==> config.mk <==
export PLATFORM = ihp-sg13g2
export DESIGN_NAME = imsic_msi_dispatch
export DESIGN_NICKNAME = d
export VERILOG_FILES = /design/src/rtl/imsic_msi_dispatch.sv
export SDC_FILE = /design/constraint.sdc
export NUM_CORES = 1
export LEC_CHECK = 0
export BUFFER_PORTS_ARGS = -buffer_cell sg13g2_buf_1
export CORE_MARGIN = 20
export CORE_UTILIZATION = 54
export DETAILED_ROUTE_END_ITERATION = 8
export PLACE_DENSITY = 0.83
export SYNTH_ARGS = -nofsm -noshare
export SYNTH_HDL_FRONTEND = slang
export SYNTH_SLANG_ARGS = --single-unit
export TNS_END_PERCENT = 50
==> constraint.sdc <==
create_clock -name clk -period 3.35 [get_ports clk]
set_clock_uncertainty 0.15 [all_clocks]
set_input_delay 0.67 -clock clk [delete_from_list [all_inputs] [get_ports clk]]
set_output_delay 0.67 -clock clk [all_outputs]
set_load 0.01 [all_outputs]
==> src/rtl/imsic_msi_dispatch.sv <==
// imsic_msi_dispatch
//   Shares the single MSI delivery path towards the per-hart IMSIC CSR gates
//   between NR_REQ requesters. Requesters are served round-robin. Each accepted
//   MSI becomes one delivery pulse: o_msi_info_vld is high for VLD_HIGH_CYC
//   cycles, then o_msi_info is held stable for INFO_HOLD_CYC more cycles. This
//   lets the gates synchronise vld and latch info on the synced falling edge.
//
// Ports
//   clk             in   clock
//   rst             in   synchronous reset, active-high
//   i_req_vld       in   [NR_REQ]      requester k has an MSI pending
//   i_req_info      in   [NR_REQ*W]    requester k info at [k*W +: W]
//   o_req_rdy       out  [NR_REQ]      one-hot accept strobe (combinational)
//   o_msi_info      out  [W]           registered info to the IMSIC gates
//   o_msi_info_vld  out  1             registered delivery pulse
//   o_busy          out  1             high whenever a pulse is in progress
module imsic_msi_dispatch #(
  parameter int NR_REQ         = 2,
  parameter int MSI_INFO_WIDTH = 17,
  parameter int VLD_HIGH_CYC   = 5,
  parameter int INFO_HOLD_CYC  = 6
) (
  input  logic                             clk,
  input  logic                             rst,
  input  logic [NR_REQ-1:0]                i_req_vld,
  input  logic [NR_REQ*MSI_INFO_WIDTH-1:0] i_req_info,
  output logic [NR_REQ-1:0]                o_req_rdy,
  output logic [MSI_INFO_WIDTH-1:0]        o_msi_info,
  output logic                             o_msi_info_vld,
  output logic                             o_busy
);

  localparam int REQ_WIDTH = (NR_REQ > 1) ? $clog2(NR_REQ) : 1;
  localparam int MAX_CYC   = (VLD_HIGH_CYC > INFO_HOLD_CYC) ? VLD_HIGH_CYC : INFO_HOLD_CYC;
  localparam int CNT_WIDTH = $clog2(MAX_CYC + 1);

  if (VLD_HIGH_CYC < 1 || INFO_HOLD_CYC < 1) begin : g_bad_param
    $error("imsic_msi_dispatch: VLD_HIGH_CYC and INFO_HOLD_CYC must both be >= 1");
  end

  typedef enum logic [1:0] {
    IDLE = 2'd0,
    HIGH = 2'd1,
    HOLD = 2'd2
  } state_t;

  state_t                    state;
  state_t                    state_nxt;
  logic [REQ_WIDTH-1:0]      rr_ptr;
  logic [REQ_WIDTH-1:0]      rr_ptr_nxt;
  logic [CNT_WIDTH-1:0]      cnt;
  logic [CNT_WIDTH-1:0]      cnt_nxt;
  logic [MSI_INFO_WIDTH-1:0] info;
  logic [MSI_INFO_WIDTH-1:0] info_nxt;
  logic                      vld;
  logic                      vld_nxt;
  logic [NR_REQ-1:0]         rdy;

  logic                      grant_found;
  logic [REQ_WIDTH-1:0]      grant_idx;
  logic [REQ_WIDTH-1:0]      cand;
  logic [MSI_INFO_WIDTH-1:0] grant_info;

  // Round-robin search: first valid requester starting at rr_ptr, wrapping modulo NR_REQ.
  always_comb begin
    grant_found = 1'b0;
    grant_idx   = {REQ_WIDTH{1'b0}};
    cand        = {REQ_WIDTH{1'b0}};
    for (int i = 0; i < NR_REQ; i++) begin
      cand = REQ_WIDTH'((int'(rr_ptr) + i) % NR_REQ);
      if (!grant_found && i_req_vld[cand]) begin
        grant_found = 1'b1;
        grant_idx   = cand;
      end else begin
        grant_found = grant_found;
      end
    end
    grant_info = i_req_info[grant_idx*MSI_INFO_WIDTH +: MSI_INFO_WIDTH];
  end

  // Next-state, counter, pulse and accept-strobe logic for IDLE -> HIGH -> HOLD -> IDLE.
  always_comb begin
    state_nxt  = state;
    rr_ptr_nxt = rr_ptr;
    cnt_nxt    = cnt;
    info_nxt   = info;
    vld_nxt    = vld;
    rdy        = {NR_REQ{1'b0}};
    case (state)
      IDLE: begin
        // rst gates the strobe so no requester believes it was accepted during reset
        if (grant_found && !rst) begin
          rdy[grant_idx] = 1'b1;
          info_nxt       = grant_info;
          vld_nxt        = 1'b1;
          rr_ptr_nxt     = REQ_WIDTH'((int'(grant_idx) + 1) % NR_REQ);
          cnt_nxt        = CNT_WIDTH'(1);
          state_nxt      = HIGH;
        end else begin
          vld_nxt = 1'b0;
        end
      end
      HIGH: begin
        if (cnt == CNT_WIDTH'(VLD_HIGH_CYC)) begin
          vld_nxt   = 1'b0;
          cnt_nxt   = CNT_WIDTH'(1);
          state_nxt = HOLD;
        end else begin
          vld_nxt = 1'b1;
          cnt_nxt = cnt + CNT_WIDTH'(1);
        end
      end
      HOLD: begin
        vld_nxt = 1'b0;
        if (cnt == CNT_WIDTH'(INFO_HOLD_CYC)) begin
          cnt_nxt   = CNT_WIDTH'(0);
          state_nxt = IDLE;
        end else begin
          cnt_nxt = cnt + CNT_WIDTH'(1);
        end
      end
      default: begin
        vld_nxt   = 1'b0;
        cnt_nxt   = CNT_WIDTH'(0);
        state_nxt = IDLE;
      end
    endcase
  end

  // State and output registers; reset aborts any pulse in flight.
  always_ff @(posedge clk) begin
    if (rst) begin
      state  <= IDLE;
      rr_ptr <= {REQ_WIDTH{1'b0}};
      cnt    <= CNT_WIDTH'(0);
      info   <= {MSI_INFO_WIDTH{1'b0}};
      vld    <= 1'b0;
    end else begin
      state  <= state_nxt;
      rr_ptr <= rr_ptr_nxt;
      cnt    <= cnt_nxt;
      info   <= info_nxt;
      vld    <= vld_nxt;
    end
  end

  assign o_req_rdy      = rdy;
  assign o_msi_info     = info;
  assign o_msi_info_vld = vld;
  assign o_busy         = (state != IDLE);

endmodule

==> ihp-sg13g2_excerpts/config.mk <==
# From ihp-sg13g2/config.mk (excerpt)
# The design's config.mk overrides what is set with ?=.
export DONT_USE_CELLS += \
sg13g2_lgcp_1 \
sg13g2_sighold \
sg13g2_slgcp_1 \
sg13g2_dfrbp_2
export CORE_MARGIN ?= 17.5
export PLACE_DENSITY ?= 0.65
export MIN_ROUTING_LAYER    ?= Metal2
export MAX_ROUTING_LAYER    ?= Metal5
==> ihp-sg13g2_excerpts/tech.lef <==
# From ihp-sg13g2/lef/sg13g2_tech.lef (excerpt)
LAYER Metal2
  TYPE ROUTING ;
  DIRECTION VERTICAL ;
  PITCH 0.48 ;
  WIDTH 0.20 ;
END Metal2
LAYER Metal3
  TYPE ROUTING ;
  DIRECTION HORIZONTAL ;
  PITCH 0.42 ;
  WIDTH 0.20 ;
END Metal3
LAYER Metal4
  TYPE ROUTING ;
  DIRECTION VERTICAL ;
  PITCH 0.48 ;
  WIDTH 0.20 ;
END Metal4
LAYER Metal5
  TYPE ROUTING ;
  DIRECTION HORIZONTAL ;
  PITCH 0.42 ;
  WIDTH 0.20 ;
END Metal5
# From ihp-sg13g2/lef/sg13g2_stdcell.lef (excerpt)
SITE CoreSite
  CLASS CORE ;
  SIZE 0.48 BY 3.78 ;
END CoreSite
==> ihp-sg13g2_excerpts/setRC.tcl <==
# From ihp-sg13g2/setRC.tcl (excerpt)
# kohm/um and pF/um, for estimates until the routed wires are extracted.
set_layer_rc -layer Metal2 -resistance 2.53519E-03 -capacitance 1.69121E-04
set_layer_rc -layer Metal3 -resistance 1.54329E-03 -capacitance 1.82832E-04
set_layer_rc -layer Metal4 -resistance 6.31424E-04 -capacitance 1.66454E-04
set_layer_rc -layer Metal5 -resistance 6.84051E-04 -capacitance 8.57431E-05
set_wire_rc -signal -resistance 2.07259E-03 -capacitance 1.73072E-04
set_wire_rc -clock -resistance 2.48603E-03 -capacitance 1.44812E-04
==> ihp-sg13g2_excerpts/cells.lib <==
/* Parts of the Liberty data used for synthesis and timing (excerpt, values as in the source).
   Cells: for some kinds of gate, the type with the most instances after synthesis of the first run.
   Some cells of the worst setup path after layout of the first run are included. Some of that
   path's arcs have their delay table, in full. The other tables are samples, cut to their first
   index points. Other cells, attributes and tables are omitted. */
/* ihp-sg13g2/lib/sg13g2_stdcell_typ_1p20V_25C.lib */
library (sg13g2_stdcell_typ_1p20V_25C) {
  delay_model : table_lookup;
  capacitive_load_unit (1,pf);
  leakage_power_unit : "1pW";
  time_unit : "1ns";
  voltage_unit : "1V";
  input_threshold_pct_fall : 50;
  input_threshold_pct_rise : 50;
  nom_temperature : 25;
  nom_voltage : 1.2;
  output_threshold_pct_fall : 50;
  output_threshold_pct_rise : 50;
  slew_lower_threshold_pct_fall : 20;
  slew_lower_threshold_pct_rise : 20;
  slew_upper_threshold_pct_fall : 80;
  slew_upper_threshold_pct_rise : 80;
  operating_conditions (sg13g2_stdcell_typ_1p20V_25C) {
    process : 1;
    temperature : 25;
    voltage : 1.2;
  }
  lu_table_template (TIMING_DELAY_7x7ds1) {
    variable_1 : input_net_transition;
    variable_2 : total_output_net_capacitance;
  }
  power_lut_template (passive_POWER_7x1ds1) {
    variable_1 : input_transition_time;
  }
  cell (sg13g2_a21oi_1) {
    area : 9.072;
    cell_leakage_power : 114.477;
    pin (Y) {
      direction : "output";
      function : "!((A1*A2)+B1)";
    }
    pin (A1) {
      direction : "input";
      capacitance : 0.00301392;
    }
    pin (A2) {
      direction : "input";
      capacitance : 0.00304949;
    }
    pin (B1) {
      direction : "input";
      capacitance : 0.00287829;
    }
  }
  cell (sg13g2_and2_1) {
    area : 9.072;
    pin (X) {
      direction : "output";
      function : "(A*B)";
      timing () {
        related_pin : "B";
        timing_sense : positive_unate;
        timing_type : combinational;
        cell_rise (TIMING_DELAY_7x7ds1) {
          index_1 ("0.0186, 0.0966, 0.174, 0.3294, 0.6408, 1.263, 2.5074");
          index_2 ("0.001, 0.0234, 0.039, 0.0648, 0.108, 0.18, 0.3");
          values ( \
            "0.0708644, 0.139707, 0.183297, 0.254913, 0.374553, 0.573992, 0.906072", \
            "0.101782, 0.171414, 0.21506, 0.286705, 0.406499, 0.60576, 0.938076", \
            "0.12286, 0.19369, 0.237393, 0.309169, 0.428788, 0.628273, 0.960245", \
            "0.153264, 0.226618, 0.270243, 0.341977, 0.461873, 0.661303, 0.993491", \
            "0.194895, 0.275986, 0.319144, 0.390797, 0.510158, 0.709518, 1.04161", \
            "0.249501, 0.343695, 0.388548, 0.460117, 0.57928, 0.778562, 1.11102", \
            "0.321032, 0.436225, 0.485923, 0.559083, 0.679413, 0.879465, 1.2122" \
          );
        }
      }
    }
    pin (A) {
      direction : "input";
      capacitance : 0.00254256;
    }
    pin (B) {
      direction : "input";
      capacitance : 0.00253612;
    }
  }
  cell (sg13g2_dfrbpq_1) {
    area : 48.9888;
    cell_leakage_power : 510.516;
    pin (Q) {
      direction : "output";
      function : "IQ";
    }
    pin (CLK) {
      direction : "input";
      capacitance : 0.00276968;
      internal_power () {
        rise_power (passive_POWER_7x1ds1) {
          index_1 ("0.0186, 0.0966");
          values ( \
            "0.0110468, 0.0106605" \
          );
        }
      }
    }
    pin (D) {
      direction : "input";
      capacitance : 0.00141962;
    }
    pin (RESET_B) {
      direction : "input";
      capacitance : 0.00508666;
    }
    ff (IQ,IQN) {
      clear : "RESET_B'";
      clocked_on : "CLK";
      next_state : "D";
    }
  }
  cell (sg13g2_inv_1) {
    area : 5.4432;
    cell_leakage_power : 63.0032;
    pin (Y) {
      direction : "output";
      function : "!(A)";
    }
    pin (A) {
      direction : "input";
      capacitance : 0.00286745;
    }
  }
  cell (sg13g2_mux2_1) {
    area : 18.144;
    cell_leakage_power : 246.339;
    pin (X) {
      direction : "output";
      function : "(!S*A0)+(S*A1)";
    }
    pin (A0) {
      direction : "input";
      capacitance : 0.00278055;
    }
    pin (A1) {
      direction : "input";
      capacitance : 0.00288461;
    }
    pin (S) {
      direction : "input";
      capacitance : 0.00505031;
    }
  }
  cell (sg13g2_o21ai_1) {
    area : 9.072;
    cell_leakage_power : 126.64;
    pin (Y) {
      direction : "output";
      function : "!((A1+A2)*B1)";
      timing () {
        related_pin : "A2";
        timing_sense : negative_unate;
        timing_type : combinational;
        cell_rise (TIMING_DELAY_7x7ds1) {
          index_1 ("0.0186, 0.0966, 0.174, 0.3294, 0.6408, 1.263, 2.5074");
          index_2 ("0.001, 0.0234, 0.039, 0.0648, 0.108, 0.18, 0.3");
          values ( \
            "0.0584838, 0.216364, 0.323736, 0.501108, 0.797254, 1.29094, 2.11355", \
            "0.0878974, 0.251992, 0.359716, 0.537206, 0.834034, 1.32767, 2.1505", \
            "0.108542, 0.286795, 0.394957, 0.572486, 0.869307, 1.3633, 2.186", \
            "0.138326, 0.351492, 0.466028, 0.646014, 0.942668, 1.43697, 2.25916", \
            "0.182284, 0.454787, 0.590403, 0.787454, 1.09313, 1.58775, 2.4096", \
            "0.246029, 0.602823, 0.773941, 1.01491, 1.36082, 1.8818, 2.7062", \
            "0.341258, 0.812032, 1.03885, 1.34698, 1.78162, 2.39048, 3.28783" \
          );
        }
      }
    }
    pin (A1) {
      direction : "input";
      capacitance : 0.00337155;
    }
    pin (A2) {
      direction : "input";
      capacitance : 0.0033406;
    }
    pin (B1) {
      direction : "input";
      capacitance : 0.00320963;
    }
  }
}
* The excerpt's cells in the synthesized netlist of the first run
Cells by type:
- inv_1 | count 38, area 206.8 um^2
- dfrbpq_1 | count 24, area 1175.7 um^2
- o21ai_1 | count 22, area 199.6 um^2
- a21oi_1 | count 19, area 172.4 um^2
- mux2_1 | count 17, area 308.4 um^2
- and2_1 | count 3, area 27.2 um^2
- other types (18) | count 39, area 477.1 um^2
- all cells | count 162, area 2567.3 um^2

* Slew, load and delay along the final worst setup path of the first run
Extracted parasitics: loads include the wires, and delays are computed at the effective capacitance, not at the whole load.
Launch: path kind input to output, input arrival 0.6700 ns
Arc by arc:
- buf_1 | pins A -> X, edge in and out rise -> rise, wire delay to the input 0.0001 ns, input slew 0.0001 ns, fanout 3, load 0.0115 pF, arc delay 0.0724 ns, output arrival 0.7425 ns
- inv_1 | pins A -> Y, edge in and out rise -> fall, wire delay to the input 0.0001 ns, input slew 0.0545 ns, fanout 1, load 0.0046 pF, arc delay 0.0392 ns, output arrival 0.7818 ns
- o21ai_1 | pins A2 -> Y, edge in and out fall -> rise, wire delay to the input 0.0000 ns, input slew 0.0264 ns, fanout 6, load 0.0308 pF, arc delay 0.2704 ns, output arrival 1.0523 ns
- and2_1 | pins B -> X, edge in and out rise -> rise, wire delay to the input 0.0003 ns, input slew 0.3255 ns, fanout 1, load 0.0072 pF, arc delay 0.1726 ns, output arrival 1.2252 ns
- buf_1 | pins A -> X, edge in and out rise -> rise, wire delay to the input 0.0001 ns, input slew 0.0480 ns, fanout 1, load 0.0154 pF, arc delay 0.1044 ns, output arrival 1.3297 ns
At the end point: data arrival time 1.3300 ns, data required time 2.5300 ns, slack 1.2000 ns

==> results.cfg, run 1 <==
[run_status]
status = complete, no violations

[layout]
fill_cells = 232
finish.utilization = 0.699
fin_nets = 288
drive_gt1_frac = 0.0242
area_delta_synth_final_pct = 20.1
num_antenna_cells = 0

[worst_hold_path]
worstHoldStart = o_msi_info[10]
holdPathEnd = o_msi_info[10]
hold_depth = 2
hold_class = flop to flop

[power_and_ir_drop]
p_switching_w = 0.000119
p_leak_nw = 94.2
seq_power_share = 0.700
clockPowerShare = 0.139
comb_power_share = 0.161
vdd_drop_max_uv = 1520
p_per_area_mw_per_mm2 = 199
intPower_w = 0.000493
swShare = 0.195

[die]
core.rowCount = 17
die_w_um = 109
initial_utilization = 0.582
fp.dieArea_mm2 = 0.0119
taps = 0
coreArea_mm2 = 0.00441
fp.dieH_um = 109
io_pins = 59

[clocking]
cts_made_buffers = 5
cts_sinks = 24
root_buffer = buf_2
clk_latency_ps = 200
cts.clk_slew.worst_paths_ps = 60
holdBufCountCts = 0
cts_resized = 0
postCtsSetupBuffers = 0
cts_buffer_depth = 2
cts_max_level = 2
tritoncts = done

[placement]
portBuffers = 58
hpwl_um = 4210
gp_congestion = 0.609

[drt]
drc = 0
finalWirelength_um = 4910
wl_per_cell_um = 19.8
first_iter_violations = 46
detailroute.via_count = 1207
ant_nets = 0
firstDrtPassIters = 4
viasPerCell = 4.87

[setup_path]
worst-path-max-fanout = 6
reg2reg_depth = 7
worstReg2RegStart = state[1]
cp_slowest_cell = o21ai_1
worstPathArrival_ps = 1330
max_stage_delay_ps = 270
end_kind = primary output
cp-start-kind = primary input
r2r_end = o_msi_info[12]
regToRegSetupSlack_ps = 1800
critPathKind = primary input to primary output
required_ps = 2530
crit_top_cell = buf_1
critical_path.cell_chain = buf_1, inv_1, o21ai_1, and2_1, buf_1

[timing]
drv_slew = 0
drv_fanout = 0
post-route-min-period_ps = 2150
timing.slew.headroom = 0.870
setup_viol = 0
hold_viol = 0
worst_slew_pin_slew_ps = 325
rsz0062_at_grt = false
fin_tns_setup_ps = 0
max_freq_mhz = 465
period_share = 0.642

[synthesis]
synth.top_cell.area_share = 0.458
yosysUniqueCellTypes = 24
ys_ff_latch = 24
syn-cell-area_mm2 = 0.00257
yosys_warnings = 1
ys_seq_area_frac = 0.458
synthTopCellsByArea = dfrbpq_1 46%, mux2_1 12%, inv_1 8.1%
syn_avg_cell_area_um2 = 15.8
yosys.area.top_type = dfrbpq_1
synthCells = 162

[global_route]
grt_max_degree = 9
grt_pass1_wl_um = 7630
grt_overflow = 0
grtUsageTotal = 0.0592
grt_antenna_before_repair = 0
grt_pass1_vias = 1163

[flow_run]
drv_cap = 0
[power groups by stage]
stage / Clock, W / Combinational (W) / Sequential (W)
floorplan: 0 / 0.0000727 / 0.000438
global placement: 0 / 0.0000958 / 0.000435
detailed placement: 0 / 0.0000985 / 0.000436
CTS: 0.0000872 / 0.0000991 / 0.000429
global route: 0.0000971 / 0.000110 / 0.000431
finish: 0.0000850 / 0.0000985 / 0.000429
[through the flow]
step	std cells	area (um^2)	worst slack [ps]	hold WS, ps	power, W
2_1_floorplan	185	2730	1360	143	0.000510
3_3_place_gp	243	3040	1270	169	0.000531
3_5_place_dp	243	3040	1200	177	0.000535
4_1_cts	248	3080	1200	192	0.000615
5_1_grt	248	3080	1120	209	0.000638
6_report	248	3080	1200	186	0.000612
[worst max-delay path: cells and delay by family]
family | cells | cell delay [ps]
buf+inv | 3 | 210
simple gates | 1 | 170
compound gates | 1 | 270
[flip-flops by register name, summed over array words and instances, names as in the netlist]
| signal | count |
|---|---|
| o_msi_info | 17 |
| cnt | 3 |
| state | 2 |
| o_msi_info_vld | 1 |
| rr_ptr | 1 |
[synth_stat cells (all sizes together)]
| cell type | n |
|---|---|
| nor2 | 7 |
| a21o | 1 |
| nor4 | 1 |
| dfrbpq | 24 |
| a21oi | 19 |
| o21ai | 22 |
| tiehi | 1 |
| or2 | 3 |
| nor2b | 4 |
| or3 | 1 |
| xnor2 | 1 |
| nand3 | 1 |
| nor3 | 2 |
| mux2 | 17 |
| a22oi | 2 |
| inv | 38 |
| a221oi | 2 |
| nand2 | 1 |
| buf | 10 |
| nand2b | 1 |
| nand3b | 1 |
| and2 | 3 |
[routing by layer]
| layer | share of wire | vias up | wire length [um] | GRT usage |
|---|---|---|---|---|
| Metal4 | 0.019 | 0 | 95 | 0 |
| Metal5 | 0 | - | 0 | 0 |
| Metal1 | - | 687 | - | - |
| Metal2 | 0.53 | 499 | 2610 | 0.158 |
| Metal3 | 0.45 | 21 | 2210 | 0.0874 |
[area by class of cell]
type / count / area (um^2) / share of cell area
clock buffer: 5 / 45.4 / 0.0147
inverter: 38 / 207 / 0.0671
multi-input combinational: 89 / 987 / 0.320
sequential: 24 / 1180 / 0.381
tie: 24 / 174 / 0.0565
timing repair buffer: 68 / 494 / 0.160
[logic make-up after synthesis]
group	share of synthesized area
simple gates	0.0890
flops	0.458
other cells	0.00283
buf+inv	0.155
mux	0.120
compound gates	0.170
xor+xnor	0.00565
[layout by cell type (no fill, tap or decap)]
cell type,netlist,routed
nor2_1,7,7
a22oi_1,2,2
nand3_1,1,1
xnor2_1,1,1
mux2_1,17,17
a21o_1,1,1
buf_2,0,5
or2_1,3,3
tiehi,1,24
nor4_1,1,1
buf_1,0,68
nor3_1,1,1
dfrbpq_1,24,24
or3_1,1,1
inv_1,38,38
and2_1,3,3
a21oi_1,19,19
nand2b_1,1,1
nor2b_1,4,4
nor3_2,1,1
o21ai_1,22,22
nand2_1,1,1
nand3b_1,1,1
a221oi_1,2,2
[how the worst max path moves through the flow]
stage	slack [ps]	end	cells past startpoint	start
finish	1200	o_req_rdy[0]	5	i_req_vld[0]
global route	1120	o_req_rdy[0]	5	i_req_vld[0]
CTS	1200	o_req_rdy[0]	5	i_req_vld[0]
detailed placement	1200	o_req_rdy[0]	5	i_req_vld[0]
global placement	1270	o_req_rdy[0]	5	i_req_vld[0]
floorplan	1360	o_req_rdy[1]	5	i_req_vld[0]
No activity file was read; power rests on OpenSTA's default activity.
==> run 2: changes to the inputs <==
- CORE_UTILIZATION: 54 -> 45
- PLACE_DENSITY: 0.83 -> 0.74
- clock period: 3.35 -> 1.8 ns (I/O delays scaled with it)
==> run 2 against run 1 <==
  * Clock power rose by 140%
  * Largest cell class unchanged
  * Worst setup slack lost 980 ps
  * Non-clock buffer count grew 2
  * Cell count up 0.81%
  * Count of clock-buffer cells in the layout unchanged
  * Die area is 12% higher
  * Wire length grew 1.3%
  * Sequential power increased by 87%
  * Critical endpoint unchanged
==> results.cfg, run 2 (same netlist as run 1, synthesis figures left out) <==
[run_status]
status = complete, no violations

[setup_path]
reg2reg_depth = 6
cp.depth = 4
r2r_end = o_msi_info[4]
worst-path-max-fanout = 7
endpoint = o_req_rdy[0]
startpoint = state[1]
critPathBufInv = 1
required_ps = 1290
worstReg2RegStart = state[1]
max_stage_delay_ps = 230
critical_path.cell_chain = or2_1, nor3_2, and2_1, buf_1
cp_slowest_cell = dfrbpq_1
end_kind = primary output
regToRegSetupSlack_ps = 440
cp-start-kind = flop
cp_top_family = simple AND/OR/NAND/NOR gates
worstPathArrival_ps = 1070
critPathKind = flop to primary output

[placement]
portBuffers = 58
gp_congestion = 0.558
hpwl_um = 4220
place_area_mm2 = 0.00305

[drt]
firstDrtPassIters = 2
wl_metal3_um = 2210
detailroute.via_count = 1181
first_iter_violations = 59
ant_nets = 0
drc = 0
viasPerCell = 4.72
metal4_length_um = 34
finalWirelength_um = 4980
wl_metal2_um = 2730
wl_per_cell_um = 19.9
routed.top_layer = Metal4

[power_and_ir_drop]
clockPowerShare = 0.174
intPower_w = 0.000970
p_leak_nw = 152
p_per_area_mw_per_mm2 = 382
seq_power_share = 0.672
swShare = 0.187
p_switching_w = 0.000223
vdd_drop_max_uv = 3350
comb_power_share = 0.154

[die]
io_pins = 59
fp.dieH_um = 116
core.rowCount = 19
fp.dieArea_mm2 = 0.0133
coreArea_mm2 = 0.00541
taps = 0
initial_utilization = 0.474
die_w_um = 116

[layout]
num_antenna_cells = 0
fin_nets = 290
fill_cells = 316
area_delta_synth_final_pct = 21.8
drive_gt1_frac = 0.0280
fin_area_mm2 = 0.00313
largest_reg_flops = 17
final_common_cell = buf_1
final_cell_mix = 69 x buf_1, 38 x inv_1, 24 x dfrbpq_1, 24 x tiehi, 22 x o21ai_1

[clocking]
cts_sinks = 24
cts_max_level = 2
holdBufCountCts = 0
cts_resized = 0
root_buffer = buf_4
cts.clk_slew.worst_paths_ps = 40
clk_latency_ps = 190
cts_made_buffers = 5
postCtsSetupBuffers = 0
tritoncts = done
cts_buffer_depth = 2

[global_route]
grt_overflow = 0
grtUsageTotal = 0.0528
grt_max_degree = 9
grt_antenna_before_repair = 0
grt_pass1_wl_um = 7980
grt_pass1_vias = 1241

[timing]
period_share = 0.875
rsz0062_at_grt = false
drv_fanout = 0
drv_slew = 0
hold_viol = 0
setup_viol = 0
worst_slew_pin_slew_ps = 213
post-route-min-period_ps = 1580
timing.slew.headroom = 0.915
fin_tns_setup_ps = 0
max_freq_mhz = 635

[worst_hold_path]
hold_class = flop to flop

[flow_run]
drv_cap = 0
==> run 2: cell count changes in the layout (fill, tap and decap cells not counted) <==
cell   previous run  this run
buf_2             5         1
buf_4             0         5
buf_1            68        69
==> run 2: layer usage <==
metal | vias to the layer above | GRT usage
Metal3 | 6 | 0.0832
Metal1 | 691 | -
Metal4 | 0 | 0
Metal5 | - | 0
Metal2 | 484 | 0.135
==> run 2: layout make-up <==
| class | instances | area, um^2 | share of cell area |
|---|---|---|---|
| clock buffer | 5 | 72.6 | 0.0232 |
| inverter | 38 | 207 | 0.0662 |
| multi-input combinational | 89 | 987 | 0.316 |
| sequential | 24 | 1180 | 0.376 |
| tie | 24 | 174 | 0.0557 |
| timing repair buffer | 70 | 510 | 0.163 |
==> run 2: worst min-delay path by stage <==
stage             startpoint              to  slack [ps]  cells after the start
6_report            state[1]        state[0]         180                      1
5_1_grt        o_msi_info[9]   o_msi_info[9]         210                      2
4_1_cts        o_msi_info[1]   o_msi_info[1]         190                      2
3_5_place_dp   o_msi_info[7]   o_msi_info[7]         170                      2
3_3_place_gp   o_msi_info[3]   o_msi_info[3]         170                      2
2_1_floorplan       state[1]  o_msi_info_vld         140                      1
==> run 2: power groups by stage <==
stage	combinational, W	clock [W]	sequential (W)
after global placement	0.000182	0	0.000810
after detailed placement	0.000185	0	0.000811
after floorplan	0.000135	0	0.000815
after CTS	0.000186	0.000217	0.000802
after global routing	0.000208	0.000232	0.000806
final	0.000184	0.000208	0.000801
==> run 2: stage by stage <==
| stage | setup slack, ps | hold WS (ps) | cells | power (W) | utilization |
|---|---|---|---|---|---|
| after floorplan | 430 | 143 | 185 | 0.000950 | - |
| after global placement | 353 | 169 | 245 | 0.000991 | 0.564 |
| after detailed placement | 304 | 172 | 245 | 0.000996 | 0.564 |
| after CTS | 205 | 186 | 250 | 0.00121 | 0.578 |
| after global routing | 107 | 207 | 250 | 0.00125 | 0.578 |
| final | 224 | 182 | 250 | 0.00119 | 0.578 |
